**src/rtl/w_shreg_pkg.sv**
```systemverilog
// Shared definitions for the w_shreg_univ universal shift register:
// mode codes, burst FSM state encoding, shift-direction codes and a
// parity helper used when SHREG_PARITY_EN is defined.
package w_shreg_pkg;

    // Mode select codes (S input), applied while the burst engine is idle
    localparam logic [2:0] MODE_HOLD = 3'b000;
    localparam logic [2:0] MODE_SHR  = 3'b001;
    localparam logic [2:0] MODE_SHL  = 3'b010;
    localparam logic [2:0] MODE_LOAD = 3'b011;
    localparam logic [2:0] MODE_ROR  = 3'b100;
    localparam logic [2:0] MODE_ROL  = 3'b101;
    localparam logic [2:0] MODE_ASR  = 3'b110;
    localparam logic [2:0] MODE_CLR  = 3'b111;

    // Burst FSM state encoding
    typedef enum logic {
        ST_IDLE = 1'b0,
        ST_RUN  = 1'b1
    } state_t;

    // Shift direction codes; right moves data toward the last bit (QA -> QH)
    localparam logic DIR_R = 1'b0;
    localparam logic DIR_L = 1'b1;

    // XOR-reduction of up to 32 bits; narrower vectors are zero-extended
    function automatic logic xor_reduce32(input logic [31:0] v);
        return ^v;
    endfunction

endpackage

```
**src/rtl/w_shreg_burst_ctl.sv**
```systemverilog
// Burst controller for w_shreg_univ. Owns the IDLE/RUN FSM, the remaining
// shift down-counter, BUSY/DONE and the direction register that drives SO.
// It tells the datapath when to shift (shift_en_o, direction dir_o) and when
// a START is being accepted so the mode operation is suppressed that cycle.
module w_shreg_burst_ctl
    import w_shreg_pkg::*;
#(
    parameter int WIDTH = 8,
    localparam int CW   = $clog2(WIDTH + 1)
) (
    input  logic          clk_i,
    input  logic          mr_i,
    input  logic          start_i,
    input  logic          dir_i,
    input  logic [CW-1:0] cnt_i,
    input  logic [2:0]    mode_i,
    output logic          shift_en_o,
    output logic          start_take_o,
    output logic          dir_o,
    output logic          busy_o,
    output logic          done_o
);

    localparam logic [CW-1:0] CNT_ZERO = {CW{1'b0}};
    localparam logic [CW-1:0] CNT_ONE  = CW'(1'b1);

    state_t        state_q, state_d;
    logic [CW-1:0] cnt_q, cnt_d;
    logic          dir_q, dir_d;
    logic          busy_q, busy_d;
    logic          done_q, done_d;

    // Next-state logic: burst start/termination, count-down and direction tracking
    always_comb begin
        state_d = state_q;
        cnt_d   = cnt_q;
        dir_d   = dir_q;
        busy_d  = busy_q;
        done_d  = 1'b0;
        case (state_q)
            ST_IDLE: begin
                busy_d = 1'b0;
                if (start_i) begin
                    if (cnt_i != CNT_ZERO) begin
                        state_d = ST_RUN;
                        cnt_d   = cnt_i;
                        dir_d   = dir_i;
                        busy_d  = 1'b1;
                    end else begin
                        // Zero-length burst: nothing to shift, just acknowledge
                        done_d = 1'b1;
                    end
                end else begin
                    case (mode_i)
                        MODE_SHR, MODE_ROR, MODE_ASR: dir_d = DIR_R;
                        MODE_SHL, MODE_ROL:           dir_d = DIR_L;
                        default:                      dir_d = dir_q;
                    endcase
                end
            end
            ST_RUN: begin
                if (cnt_q == CNT_ONE) begin
                    // Final shift happens on this edge
                    state_d = ST_IDLE;
                    cnt_d   = CNT_ZERO;
                    busy_d  = 1'b0;
                    done_d  = 1'b1;
                end else begin
                    cnt_d  = cnt_q - CNT_ONE;
                    busy_d = 1'b1;
                end
            end
            default: begin
                state_d = ST_IDLE;
                cnt_d   = CNT_ZERO;
                busy_d  = 1'b0;
            end
        endcase
    end

    // State registers with synchronous reset; reset aborts a burst without DONE
    always_ff @(posedge clk_i) begin
        if (mr_i) begin
            state_q <= ST_IDLE;
            cnt_q   <= CNT_ZERO;
            dir_q   <= DIR_R;
            busy_q  <= 1'b0;
            done_q  <= 1'b0;
        end else begin
            state_q <= state_d;
            cnt_q   <= cnt_d;
            dir_q   <= dir_d;
            busy_q  <= busy_d;
            done_q  <= done_d;
        end
    end

    assign shift_en_o   = (state_q == ST_RUN);
    assign start_take_o = (state_q == ST_IDLE) && start_i;
    assign dir_o        = dir_q;
    assign busy_o       = busy_q;
    assign done_o       = done_q;

endmodule

```
**src/rtl/w_shreg_univ.sv**
```systemverilog
// w_shreg_univ: WIDTH-bit universal shift register with eight modes
// (hold, shift, load, rotate, arithmetic shift, clear) and an autonomous
// burst engine. OUT[0] is QA; "right" moves data from QA toward QH.
// Optional macro SHREG_PARITY_EN adds a registered PARITY output that
// always equals the XOR of the current OUT.
module w_shreg_univ
    import w_shreg_pkg::*;
#(
    parameter int WIDTH = 8,
    localparam int CW   = $clog2(WIDTH + 1)
) (
    input  logic             CLK,
    input  logic             MR,
    input  logic [2:0]       S,
    input  logic             DSR,
    input  logic             DSL,
    input  logic [0:WIDTH-1] IN,
    input  logic             START,
    input  logic             DIR,
    input  logic [CW-1:0]    CNT,
    output logic [0:WIDTH-1] OUT,
    output logic             SO,
    output logic             BUSY,
`ifdef SHREG_PARITY_EN
    output logic             PARITY,
`endif
    output logic             DONE
);

    logic [0:WIDTH-1] out_q, out_d;
    logic             shift_en_s;
    logic             start_take_s;
    logic             dir_s;

    w_shreg_burst_ctl #(
        .WIDTH (WIDTH)
    ) u_burst_ctl (
        .clk_i        (CLK),
        .mr_i         (MR),
        .start_i      (START),
        .dir_i        (DIR),
        .cnt_i        (CNT),
        .mode_i       (S),
        .shift_en_o   (shift_en_s),
        .start_take_o (start_take_s),
        .dir_o        (dir_s),
        .busy_o       (BUSY),
        .done_o       (DONE)
    );

    // Datapath next value: burst shift beats the S mode; a START cycle holds
    always_comb begin
        out_d = out_q;
        if (shift_en_s) begin
            if (dir_s == DIR_R) begin
                out_d = {DSR, out_q[0:WIDTH-2]};
            end else begin
                out_d = {out_q[1:WIDTH-1], DSL};
            end
        end else if (start_take_s) begin
            out_d = out_q;
        end else begin
            case (S)
                MODE_HOLD: out_d = out_q;
                MODE_SHR:  out_d = {DSR, out_q[0:WIDTH-2]};
                MODE_SHL:  out_d = {out_q[1:WIDTH-1], DSL};
                MODE_LOAD: out_d = IN;
                MODE_ROR:  out_d = {out_q[WIDTH-1], out_q[0:WIDTH-2]};
                MODE_ROL:  out_d = {out_q[1:WIDTH-1], out_q[0]};
                MODE_ASR:  out_d = {out_q[0], out_q[0:WIDTH-2]};
                MODE_CLR:  out_d = {WIDTH{1'b0}};
                default:   out_d = out_q;
            endcase
        end
    end

    // Register contents with synchronous reset
    always_ff @(posedge CLK) begin
        if (MR) begin
            out_q <= {WIDTH{1'b0}};
        end else begin
            out_q <= out_d;
        end
    end

`ifdef SHREG_PARITY_EN
    logic parity_q;

    // Parity is computed from the next value so it lines up with OUT
    always_ff @(posedge CLK) begin
        if (MR) begin
            parity_q <= 1'b0;
        end else begin
            parity_q <= xor_reduce32(32'(out_d));
        end
    end

    assign PARITY = parity_q;
`endif

    assign OUT = out_q;
    // Serial out taps the end the data is moving toward
    assign SO  = (dir_s == DIR_L) ? out_q[0] : out_q[WIDTH-1];

endmodule
```
**config.mk**
```make
export PLATFORM = ihp-sg13g2
export DESIGN_NAME = w_shreg_univ
export DESIGN_NICKNAME = d
export VERILOG_FILES = /design/src/rtl/w_shreg_pkg.sv /design/src/rtl/w_shreg_burst_ctl.sv /design/src/rtl/w_shreg_univ.sv
export SDC_FILE = /design/constraint.sdc
export NUM_CORES = 1
export LEC_CHECK = 0
export BUFFER_PORTS_ARGS = -buffer_cell sg13g2_buf_4
export CAP_MARGIN = 5
export CORE_UTILIZATION = 55
export CTS_CLUSTER_DIAMETER = 150
export DETAILED_ROUTE_END_ITERATION = 10
export PLACE_DENSITY = 0.91
export REMOVE_ABC_BUFFERS = 1
export SLEW_MARGIN = 20
export SYNTH_ARGS = -nofsm -noshare
export SYNTH_HDL_FRONTEND = slang
export SYNTH_SLANG_ARGS = --single-unit
```
**constraint.sdc**
```tcl
create_clock -name CLK -period 1.25 [get_ports CLK]
set_input_delay 0.0625 -clock CLK [delete_from_list [all_inputs] [get_ports CLK]]
set_output_delay 0.0625 -clock CLK [all_outputs]
set_load 0.1 [all_outputs]
```
Word-level counts from Yosys, hierarchy flattened
Cells that the tools add are included.

operators by class
  bitwise gates (word level) = 1
  add/sub/neg operators = 1
  eq/ne operators = 14
  reductions and logical operators = 10
  muxes and demuxes = 20

operators by type and width
  operator               count
  $pmux W8 S7            1
  $mux W8                3
  $eq A3 B3 Y1 const B   4
  $mux W4                3
  $ne A2 B1 Y1 const B   5
  $mux W1                9
  $pmux W4 S2            1
  $eq A3 B2 Y1 const B   2
  $pmux W1 S2            3
  $reduce_and A3 Y1      2
  $eq A4 B1 Y1 const B   1
  $reduce_and A2 Y1      2
  $reduce_bool A4 Y1     1
  $sub A4 B1 Y4 const B  1
  $eq A3 B1 Y1 const B   1
  $logic_not A3 Y1       1
  $reduce_bool A3 Y1     1
  $reduce_or A3 Y1       1
  $ne A2 B2 Y1 const B   1
  $reduce_or A2 Y1       1
  $logic_and A1 B1 Y1    1
  $not A1 Y1             1

storage, ports and cells
  register bits after elaboration = 15
  logic and storage cells = 52
  input port bits = 21
  output and inout bits = 11

Longest topological paths before layout
Gate-level depths: netlist of run 1.

  depth after elaboration = 4
  gate-level depth with buffers = 7
  gate-level depth less buffers = 5

By module
From an unflattened synthesis of run 1, not the netlist that was laid out.

second synthesis, totals
  cells, all modules = 180
  area, all modules = 2467.4 µm²

modules (own cells, without submodules)
  module             area an instance (µm²)  seq. area each (µm²)  times used  cells each
  w_shreg_univ       1669.2                  391.9                 1           127
  w_shreg_burst_ctl  798.3                   342.9                 1           53

Worst setup path after synthesis of run 1
OpenSTA, ideal clock, no wires.

  kind = flip-flop to flip-flop
  from = register u_burst_ctl.state_q, in the netlist u_burst_ctl.shift_en_o
  to = register out_q, in the netlist OUT[6]
  cell stages (with the launch flop) = 7
  library setup time = 128 ps
  data required time = 1122 ps
  setup slack = -27 ps
  arrival = 1149 ps
  cell sequence = dfrbpq_1 -> buf_2 -> inv_1 -> o21ai_1 -> nand2b_1 -> or2_1 -> o21ai_1

on the way
  cells in the longest elaborated chain, start to end = 4
  elaborated cells on any way between the ends = 6

RTL lines
  item                                RTL line                 source
  start, declared                     w_shreg_burst_ctl.sv:27  state_t state_q, state_d;
  start signal, assigned              w_shreg_burst_ctl.sv:90  state_q <= state_d;
  $not A1 Y1                          w_shreg_burst_ctl.sv:99  assign start_take_o = (state_q == ST_IDLE) && start_i;
  $logic_and A1 B1 Y1                 w_shreg_burst_ctl.sv:99
  $ne A2 B1 Y1 (no source line)       -
  $reduce_and A2 Y1 (no source line)  -
  end signal, assigned                w_shreg_univ.sv:80       out_q <= {WIDTH{1'b0}};
  end signal, assigned                w_shreg_univ.sv:82       out_q <= out_d;
  end, declared                       w_shreg_univ.sv:30       logic [0:WIDTH-1] out_q, out_d;

Several ways; a longest one is shown, not always the timed one.
A chain may end at the register's enable or synchronous reset.

==> impl_metrics.ini, run 1 <==
[run_status]
outcome = finished clean

[cells_and_area]
nets = 229
drive_gt1_frac = 0.184
fin_util = 0.725
diodes = 0
area_growth_pct = 27.0
final_area_sq_mm = 0.00272

[grt]
grt_pass1_vias = 1321
grt_use_total = 0.0775
grt_max_degree = 9
grt_first_pass_wirelength_mm = 8.09
grt_antenna_before_repair = 0
gr-total-overflow = 0

[cts]
root_buffer = buf_2
numClockSinks = 15
postCtsSetupBuffers = 0
clock_latency_ns = 0.19
cts_hold_buf = 0
ctsHtreeMaxLevel = 2
cts_tree = done
clockBufferDepth = 2
cts_made_buffers = 5
cts_resized = 0
clk_pin_slew_ns = 0.06

[yosys]
synth_comb_area_leader = simple AND/OR/NAND/NOR gates
ys.flop_type = dfrbpq_1
synth-simple-area-share = 0.265
yosys.area_share.xor_xnor = 0.0136
ys_warn_count = 1
synth_mux_area_frac = 0.0339
synth-seq-area-share = 0.344
syn_area_sq_mm = 0.00214
synthCells = 151
synth-compound-area-share = 0.265
yosysUniqueCellTypes = 29
synth.avg_cell_area_sq_um = 14.2
ys_ff_latch = 15

[pwr]
power.density_mw_per_mm2 = 486
ir_drop_mv = 4.39
leakage_nw = 83.6

[floorplanning]
dieArea_sq_mm = 0.00948
die_height_um = 97.4
start_util = 0.571
tap_cells = 0
coreArea_sq_mm = 0.00374
num_rows = 16
die_w_um = 97.4
pin_count = 32

[hold_path]
hp-start = MR
hold_path_end = u_burst_ctl.cnt_q[2]
min_path_type = in -> reg
hold_depth = 2

[setup_path]
cp-start-kind = flip-flop
crit_chain = buf_1, buf_1, buf_1, buf_4
worstSetupPathType = reg -> out
slowest_delay_ns = 0.20
worstPathRequired_ns = 1.19
crit_path_frequent_cell = buf_1
r2r_end = OUT[0]
cp_slowest_cell = dfrbpq_1
crit_fanout = 8
r2r_cells = 6
end_kind = primary output
r2r_start = u_burst_ctl.shift_en_o
cp.arrival_ns = 1.01
path_buf_inv = 4
r2r_setup_slack_ns = 0.21
critPathTopFamily = buffers and inverters

[route]
ant_nets = 0
drc_errors = 0
drt_pass1_iterations = 4
routed_wl_mm = 4.79
drt-vias-per-instance = 6.38
avgRoutedWirePerCell_um = 23.1
via_count = 1321
dr.first_iter.drc_count = 141

[sta]
hold_viol = 0
fin_skew_ns = 0.0119
final.period_utilization = 0.858
setup_viol = 0
rsz0062_at_grt = no
timing.final.crit_period_ns = 1.07
fmax_ghz = 0.932
drv_slew = 0
fanout_violations = 0
slew_headroom = 0.891
worst_pin_slew_ns = 0.274

[placed_design]
dpl.hpwl_mm = 4.02
gp_congestion = 0.460
post_dp_cell_area_sq_mm = 0.00267
port_buffers = 31

[job]
cap_viol_max_count = 0
==> cell usage after synthesis (5+ instances only) <==
cell / n / area (sq um)
inv_1: 5 / 27.2
o21ai_1: 14 / 127
nor3_1: 6 / 54.4
a21oi_1: 14 / 127
nand2_1: 11 / 79.8
dfrbpq_1: 15 / 735
a21o_1: 6 / 76.2
nand2b_1: 13 / 118
a221oi_1: 14 / 203
nor2_1: 12 / 87.1
==> power breakdown <==
part / switching, mW / internal, mW
sequential: 0.0335 / 0.702
combinational: 0.243 / 0.149
clock: 0.111 / 0.0815
total: 0.388 / 0.932
==> cell type report <==
cell class                      count  area, sq um
Clock buffer                        5         45.4
Clock inverter                      1         5.44
Fill cell                         172         1030
Inverter                            5         27.2
Multi-Input combinational cell    120         1240
Sequential cell                    15          735
Tie cell                           15          109
Timing Repair Buffer               46          559
==> registers in the layout (all words and copies together), names as in the netlist <==
register                flops
OUT                         8
u_burst_ctl.cnt_q           4
u_burst_ctl.dir_o           1
u_burst_ctl.done_o          1
u_burst_ctl.shift_en_o      1
==> layer usage <==
| metal | track usage | vias to the layer above | part of all wire | wire length (um) |
|---|---|---|---|---|
| Metal5 | 0 | - | 0 | 0 |
| Metal4 | 0.00265 | 0 | 0.066 | 315 |
| Metal3 | 0.105 | 69 | 0.39 | 1890 |
| Metal2 | 0.218 | 595 | 0.54 | 2590 |
| Metal1 | - | 657 | - | - |
==> layout by cell type, fill, tap and decap left out, types with 11 or more instances in the layout <==
master	count
a21oi_1	14
a221oi_1	14
buf_1	15
buf_4	31
dfrbpq_1	15
nand2_1	11
nand2b_1	13
nor2_1	12
o21ai_1	14
tiehi	15
==> how the worst max path moves through the flow <==
stage | startpoint | end | slack, ns | cells after the start
after floorplan | u_burst_ctl.shift_en_o | OUT[6] | -0.24 | 5
after detailed placement | S[0] | OUT[5] | 0.14 | 6
after CTS | u_burst_ctl.shift_en_o | BUSY | 0.17 | 4
final | u_burst_ctl.shift_en_o | BUSY | 0.18 | 4
after global routing | u_burst_ctl.shift_en_o | BUSY | 0.07 | 4
after global placement | S[0] | OUT[4] | 0.22 | 6
==> logic make-up (layout without fill, tap and decap cells) <==
| logic type | Yosys count | after routing |
|---|---|---|
| simple gates | 63 | 63 |
| compound gates | 51 | 51 |
| flops | 15 | 15 |
| buf+inv | 15 | 57 |
| mux | 4 | 4 |
| xor+xnor | 2 | 2 |
| other cells | 1 | 15 |
==> per-stage QoR <==
stage	setup TNS, ns	setup slack, ns	instances	hold slack (ns)	power [mW]
3_5_place_dp	0	0.139	201	0.225	1.13
5_1_grt	0	0.0731	207	0.0134	1.38
2_1_floorplan	-1.39	-0.244	155	0.115	0.988
3_3_place_gp	0	0.224	201	0.224	1.12
6_report	0	0.177	207	0.0278	1.32
4_1_cts	0	0.166	207	0.0218	1.32
No activity file was read; power rests on OpenSTA's default activity.
==> inputs of run 2 (changes only) <==
--- a/config.mk
+++ b/config.mk
@@ -7,12 +7,13 @@
 export LEC_CHECK = 0
 export BUFFER_PORTS_ARGS = -buffer_cell sg13g2_buf_4
 export CAP_MARGIN = 5
-export CORE_UTILIZATION = 55
+export CORE_UTILIZATION = 56
 export CTS_CLUSTER_DIAMETER = 150
 export DETAILED_ROUTE_END_ITERATION = 10
-export PLACE_DENSITY = 0.91
+export PLACE_DENSITY = 0.9
 export REMOVE_ABC_BUFFERS = 1
 export SLEW_MARGIN = 20
 export SYNTH_ARGS = -nofsm -noshare
 export SYNTH_HDL_FRONTEND = slang
+export SYNTH_HIERARCHICAL = 1
 export SYNTH_SLANG_ARGS = --single-unit
==> run 2 against run 1 <==
First-iteration DRC count increased by 24%. Highest routed layer is now Metal5. Final area grew 9.2%. Critical endpoint is now OUT[6]. Fmax fell by 3.3%. Synthesized cell count grew 19%. Sequential power up 2%. Combinational power up 14%. Die area is 8.4% higher.
==> impl_metrics.ini, run 2 <==
[route]
ant_nets = 0
avgRoutedWirePerCell_um = 22.7
wl_metal4_um = 384
dr.first_iter.drc_count = 175
top_layer_used = Metal5
via_count = 1482
dr_wl_metal3_mm = 2.30
drt_pass1_iterations = 4
drt-vias-per-instance = 6.31
drt-metal2-wl_mm = 2.65
drc_errors = 0
routed_wl_mm = 5.34

[grt]
grt_use_total = 0.0747
gr-total-overflow = 0
grt_max_degree = 9
grt_antenna_before_repair = 0
grt_pass1_vias = 1438
grt_first_pass_wirelength_mm = 8.77

[setup_path]
cp.arrival_ns = 1.15
end_kind = flip-flop
cp-start-kind = flip-flop
r2r_start = u_burst_ctl/busy_o
worstSetupPathType = reg -> reg
worstPathRequired_ns = 1.29
crit_start = u_burst_ctl/busy_o
crit_fanout = 6

[pwr]
power.density_mw_per_mm2 = 467
p_int_mw = 0.962
power_switching_mw = 0.423
p_seq_frac = 0.542
p_total_mw = 1.39
swShare = 0.305
ir_drop_mv = 2.11
leakage_nw = 93.7
power_frac_comb = 0.323
power.share.clock = 0.135

[cts]
postCtsSetupBuffers = 0
cts_tree = done
cts_hold_buf = 0
cts_resized = 0
cts_made_buffers = 5
root_buffer = buf_2
clockBufferDepth = 2
ctsHtreeMaxLevel = 2
clock_latency_ns = 0.18
clk_pin_slew_ns = 0.05
numClockSinks = 15

[floorplanning]
die_height_um = 101
start_util = 0.584
tap_cells = 0
pin_count = 32
die_w_um = 101
coreArea_sq_mm = 0.00423
dieArea_sq_mm = 0.0103
num_rows = 17

[yosys]
synth_common_cells = o21ai_1, dfrbpq_1, nand3_1
yosysMostFrequentCell = o21ai_1
synth-seq-area-share = 0.298
yosysUniqueCellTypes = 33
synthTopCellsByArea = dfrbpq_1, o21ai_1, a221oi_1
synthCells = 180
ys_ff_latch = 15
yosysTopAreaCellShare = 0.298
yosysTopAreaCell = dfrbpq_1
synth.avg_cell_area_sq_um = 13.7
ys.flop_type = dfrbpq_1
syn_area_sq_mm = 0.00247
ys_warn_count = 4

[hold_path]
min_path_type = in -> reg
hp-start = MR

[sta]
fanout_violations = 0
worst_pin_slew_ns = 0.278
drv_slew = 0
rsz0062_at_grt = no
final.period_utilization = 0.887
timing.final.crit_period_ns = 1.11
setup-tns-final_ns = 0
fin_skew_ns = 0.00756
setup_slack_ns = 0.141
setup_viol = 0
hold_viol = 0
fmax_ghz = 0.902
slew_headroom = 0.889

[cells_and_area]
nets = 257
final_common_cell = buf_4
drive_gt1_frac = 0.183
fin_util = 0.702
largest_reg_flops = 8
final_cell_mix = buf_4, o21ai_1, buf_1
area_growth_pct = 20.2
final_area_sq_mm = 0.00297
diodes = 0

[placed_design]
gp_congestion = 0.487
dpl.hpwl_mm = 4.36
port_buffers = 31
post_dp_cell_area_sq_mm = 0.00292
pre_cts_slack_ns = 0.191

[run_status]
outcome = finished clean

[job]
cap_viol_max_count = 0
-- run 2: critical path, cell delays in order, from the launching register on --
cell and delay (ns):
dfrbpq_1 0.22, buf_1 0.14, nor2_2 0.10, a21o_1 0.20
buf_1 0.13, nand3_1 0.10, o21ai_1 0.07
-- run 2: power by group through the flow --
stage	clock network (mW)	logic (mW)	registers [mW]
after detailed placement	0	0.442	0.759
final	0.187	0.448	0.750
after global routing	0.216	0.480	0.755
after floorplan	0	0.190	0.855
after global placement	0	0.430	0.757
after CTS	0.196	0.443	0.750
-- run 2: final timing paths --
kind / to / slack (ns) / cells past startpoint
worst min register to register: u_burst_ctl/cnt_q[3] / 0.33 / 2
worst min-delay path: OUT[1] / 0.03 / 2
worst max-delay path: OUT[6] / 0.14 / 6
worst max register to register: OUT[6] / 0.14 / 6
-- run 2: cells by family after synthesis --
family / share of synthesized area
AND/OR/NAND/NOR: 0.312
other: 0.00588
buffers and inverters: 0.113
multiplexers: 0.0449
XOR/XNOR: 0.00588
flip-flops: 0.298
AO/OA/AOI/OAI: 0.221
-- run 2: cell type report --
| class | instances | area, sq um |
|---|---|---|
| Sequential cell | 15 | 735 |
| Tie cell | 15 | 109 |
| Clock buffer | 5 | 45.4 |
| Clock inverter | 1 | 5.44 |
| Fill cell | 228 | 1260 |
| Inverter | 11 | 59.9 |
| Multi-Input combinational cell | 140 | 1440 |
| Timing Repair Buffer | 48 | 573 |
-- run 2: stage by stage --
step | cells | hold slack, ns
detailed placement | 229 | 0.219
global route | 235 | 0.0107
floorplan | 181 | 0.112
global placement | 229 | 0.221
CTS | 235 | 0.0192
finish | 235 | 0.0286
-- run 2: layer usage --
metal | vias to the layer above | global-route usage
Metal1 | 745 | -
Metal2 | 659 | 0.201
Metal3 | 76 | 0.108
Metal4 | 2 | 0.00329
Metal5 | - | 0
==> inputs of run 3 (changes only) <==
--- a/config.mk
+++ b/config.mk
@@ -7,10 +7,10 @@
 export LEC_CHECK = 0
 export BUFFER_PORTS_ARGS = -buffer_cell sg13g2_buf_4
 export CAP_MARGIN = 5
-export CORE_UTILIZATION = 56
+export CORE_UTILIZATION = 51
 export CTS_CLUSTER_DIAMETER = 150
 export DETAILED_ROUTE_END_ITERATION = 10
-export PLACE_DENSITY = 0.9
+export PLACE_DENSITY = 0.87
 export REMOVE_ABC_BUFFERS = 1
 export SLEW_MARGIN = 20
 export SYNTH_ARGS = -nofsm -noshare
==> constraint.sdc (replaced) <==
create_clock -name CLK -period 0.96 [get_ports CLK]
set_input_delay 0.048 -clock CLK [delete_from_list [all_inputs] [get_ports CLK]]
set_output_delay 0.048 -clock CLK [all_outputs]
set_load 0.1 [all_outputs]
==> run 3 against run 2 <==
Sequential cell count stayed put. Clock skew up 0.015 ns. Total power grew 39%. Sequential share of layout area down 2.0 points. The flow now finishes with violations (setup timing).
==> impl_metrics.ini, run 3 (synthesized netlist as in run 2, its figures left out) <==
[run_status]
outcome = finished with violations
violations = setup timing

[cells_and_area]
fin_util = 0.693
nFillCells = 240
seq_area_sq_um = 740
multi_input_area_sq_mm = 0.00148
drive_gt1_frac = 0.264
diodes = 0
largest_reg_flops = 8
final_common_cell = buf_4
finalNonFillerCells = 250
final_cell_mix = buf_4, o21ai_1, buf_1, tiehi, nand3_1
nets = 272
area_growth_pct = 32.0

[route]
routed_wl_mm = 5.69
dr_wl_metal3_mm = 2.34
ant_nets = 0
drt_pass1_iterations = 4
dr.first_iter.drc_count = 138
drc_errors = 0
via_count = 1574
drt-metal2-wl_mm = 2.95
avgRoutedWirePerCell_um = 22.7
drt-vias-per-instance = 6.30
wl_metal4_um = 391

[floorplanning]
die_w_um = 105
dieArea_sq_mm = 0.0109
num_rows = 18
tap_cells = 0
pin_count = 32
die_height_um = 105
coreArea_sq_mm = 0.00470
start_util = 0.525

[sta]
timing.final.crit_period_ns = 0.978
fmax_ghz = 1.02
drv_slew = 0
final.period_utilization = 1.02
rsz0062_at_grt = yes
setup_viol = 1
setup-tns-final_ns = -0.0177
hold_viol = 0
fanout_violations = 0
fin_skew_ns = 0.0231
worst_pin_slew_ns = 0.238
setup_slack_ns = -0.0177
slew_headroom = 0.905

[setup_path]
r2r_cells = 5
worstSetupPathType = reg -> reg
cp-start-kind = flip-flop
crit_fanout = 7
r2r_end = OUT[0]
r2r_setup_slack_ns = -0.02
worstPathRequired_ns = 1.02
crit_path_end = OUT[0]
r2r_start = u_burst_ctl/busy_o
end_kind = flip-flop
crit_start = u_burst_ctl/busy_o
cp.arrival_ns = 1.03

[cts]
cts_tree = done
clockBufferDepth = 2
clk_pin_slew_ns = 0.07
cts_made_buffers = 5
root_buffer = buf_2
numClockSinks = 15
ctsHtreeMaxLevel = 2
clock_latency_ns = 0.21

[grt]
grt_use_total = 0.0724
use_metal2 = 0.189
busiest_layer = Metal2
grt_max_degree = 9
gr-usage-metal4 = 0
grt_first_pass_wirelength_mm = 8.92
grt_antenna_before_repair = 0
grt_pass1_vias = 1503
use_metal3 = 0.111
gr-total-overflow = 0

[hold_path]
hold_depth = 3
min_path_type = in -> reg

[pwr]
power.density_mw_per_mm2 = 590
ir_drop_mv = 8.02
leakage_nw = 114

[placed_design]
dpl.hpwl_mm = 4.14
port_buffers = 31
gp_congestion = 0.471
placed_cells = 237

[job]
cap_viol_max_count = 0
[run 3: cell types whose count changed in the layout (fill, tap and decap cells not counted), sizes merged]
cell	previous run	this run
buf	53	67
dlygate4sd3	0	1
[run 3: cell type report]
| type | count | area share |
|---|---|---|
| Multi-Input combinational cell | 140 | 0.453 |
| Timing Repair Buffer | 63 | 0.251 |
| Sequential cell | 15 | 0.227 |
| Tie cell | 15 | 0.0334 |
| Inverter | 11 | 0.0201 |
| Clock buffer | 5 | 0.0139 |
| Clock inverter | 1 | 0.00167 |
[run 3: worst max-delay path, cell delays in order (launching register included)]
cell,delay (ns)
dfrbpq_2,0.21
buf_8,0.09
or2_1,0.11
nor3_1,0.15
a221oi_1,0.07
a221oi_1,0.19
[run 3: how the worst min path moves through the flow]
stage | startpoint | end | slack, ns
floorplan | MR | OUT[1] | 0.1
global placement | MR | OUT[1] | 0.19
detailed placement | MR | OUT[1] | 0.20
CTS | CNT[0] | u_burst_ctl/cnt_q[0] | 0.04
global route | CNT[0] | u_burst_ctl/cnt_q[0] | 0.05
finish | CNT[0] | u_burst_ctl/cnt_q[0] | 0.05
[run 3: layer usage]
metal,up-vias,part of all wire
Metal2,703,0.52
Metal3,93,0.41
Metal4,0,0.069
Metal1,778,-
Metal5,-,0
[run 3: per-stage QoR]
stage          cell area (sq um)  hold WS, ns  setup WS, ns  total power [mW]
6_report                    3260       0.0491       -0.0177              1.92
3_3_place_gp                3020        0.192        0.0295              1.58
4_1_cts                     3150       0.0400       -0.0302              1.87
5_1_grt                     3260       0.0453       -0.0914              2.00
3_5_place_dp                3020        0.197       0.00157              1.59
2_1_floorplan               2340       0.0979        -0.638              1.36
[run 3: where the power goes]
group          switching, mW  total (mW)  internal (mW)
Combinational          0.382       0.676          0.294
Sequential            0.0544       0.976          0.922
Clock                  0.165       0.271          0.106
[run 3: timing repair]
| action | 4_1_cts | 5_1_grt |
|---|---|---|
| hold buffers | 1 | 0 |
| gates resized for setup | 7 | 15 |
| gates cloned | 0 | 0 |
| endpoints found under the hold margin | 1 | 0 |
| pin swaps | 0 | 7 |
| setup endpoints to repair | 8 | 14 |
| setup buffers | 2 | 5 |
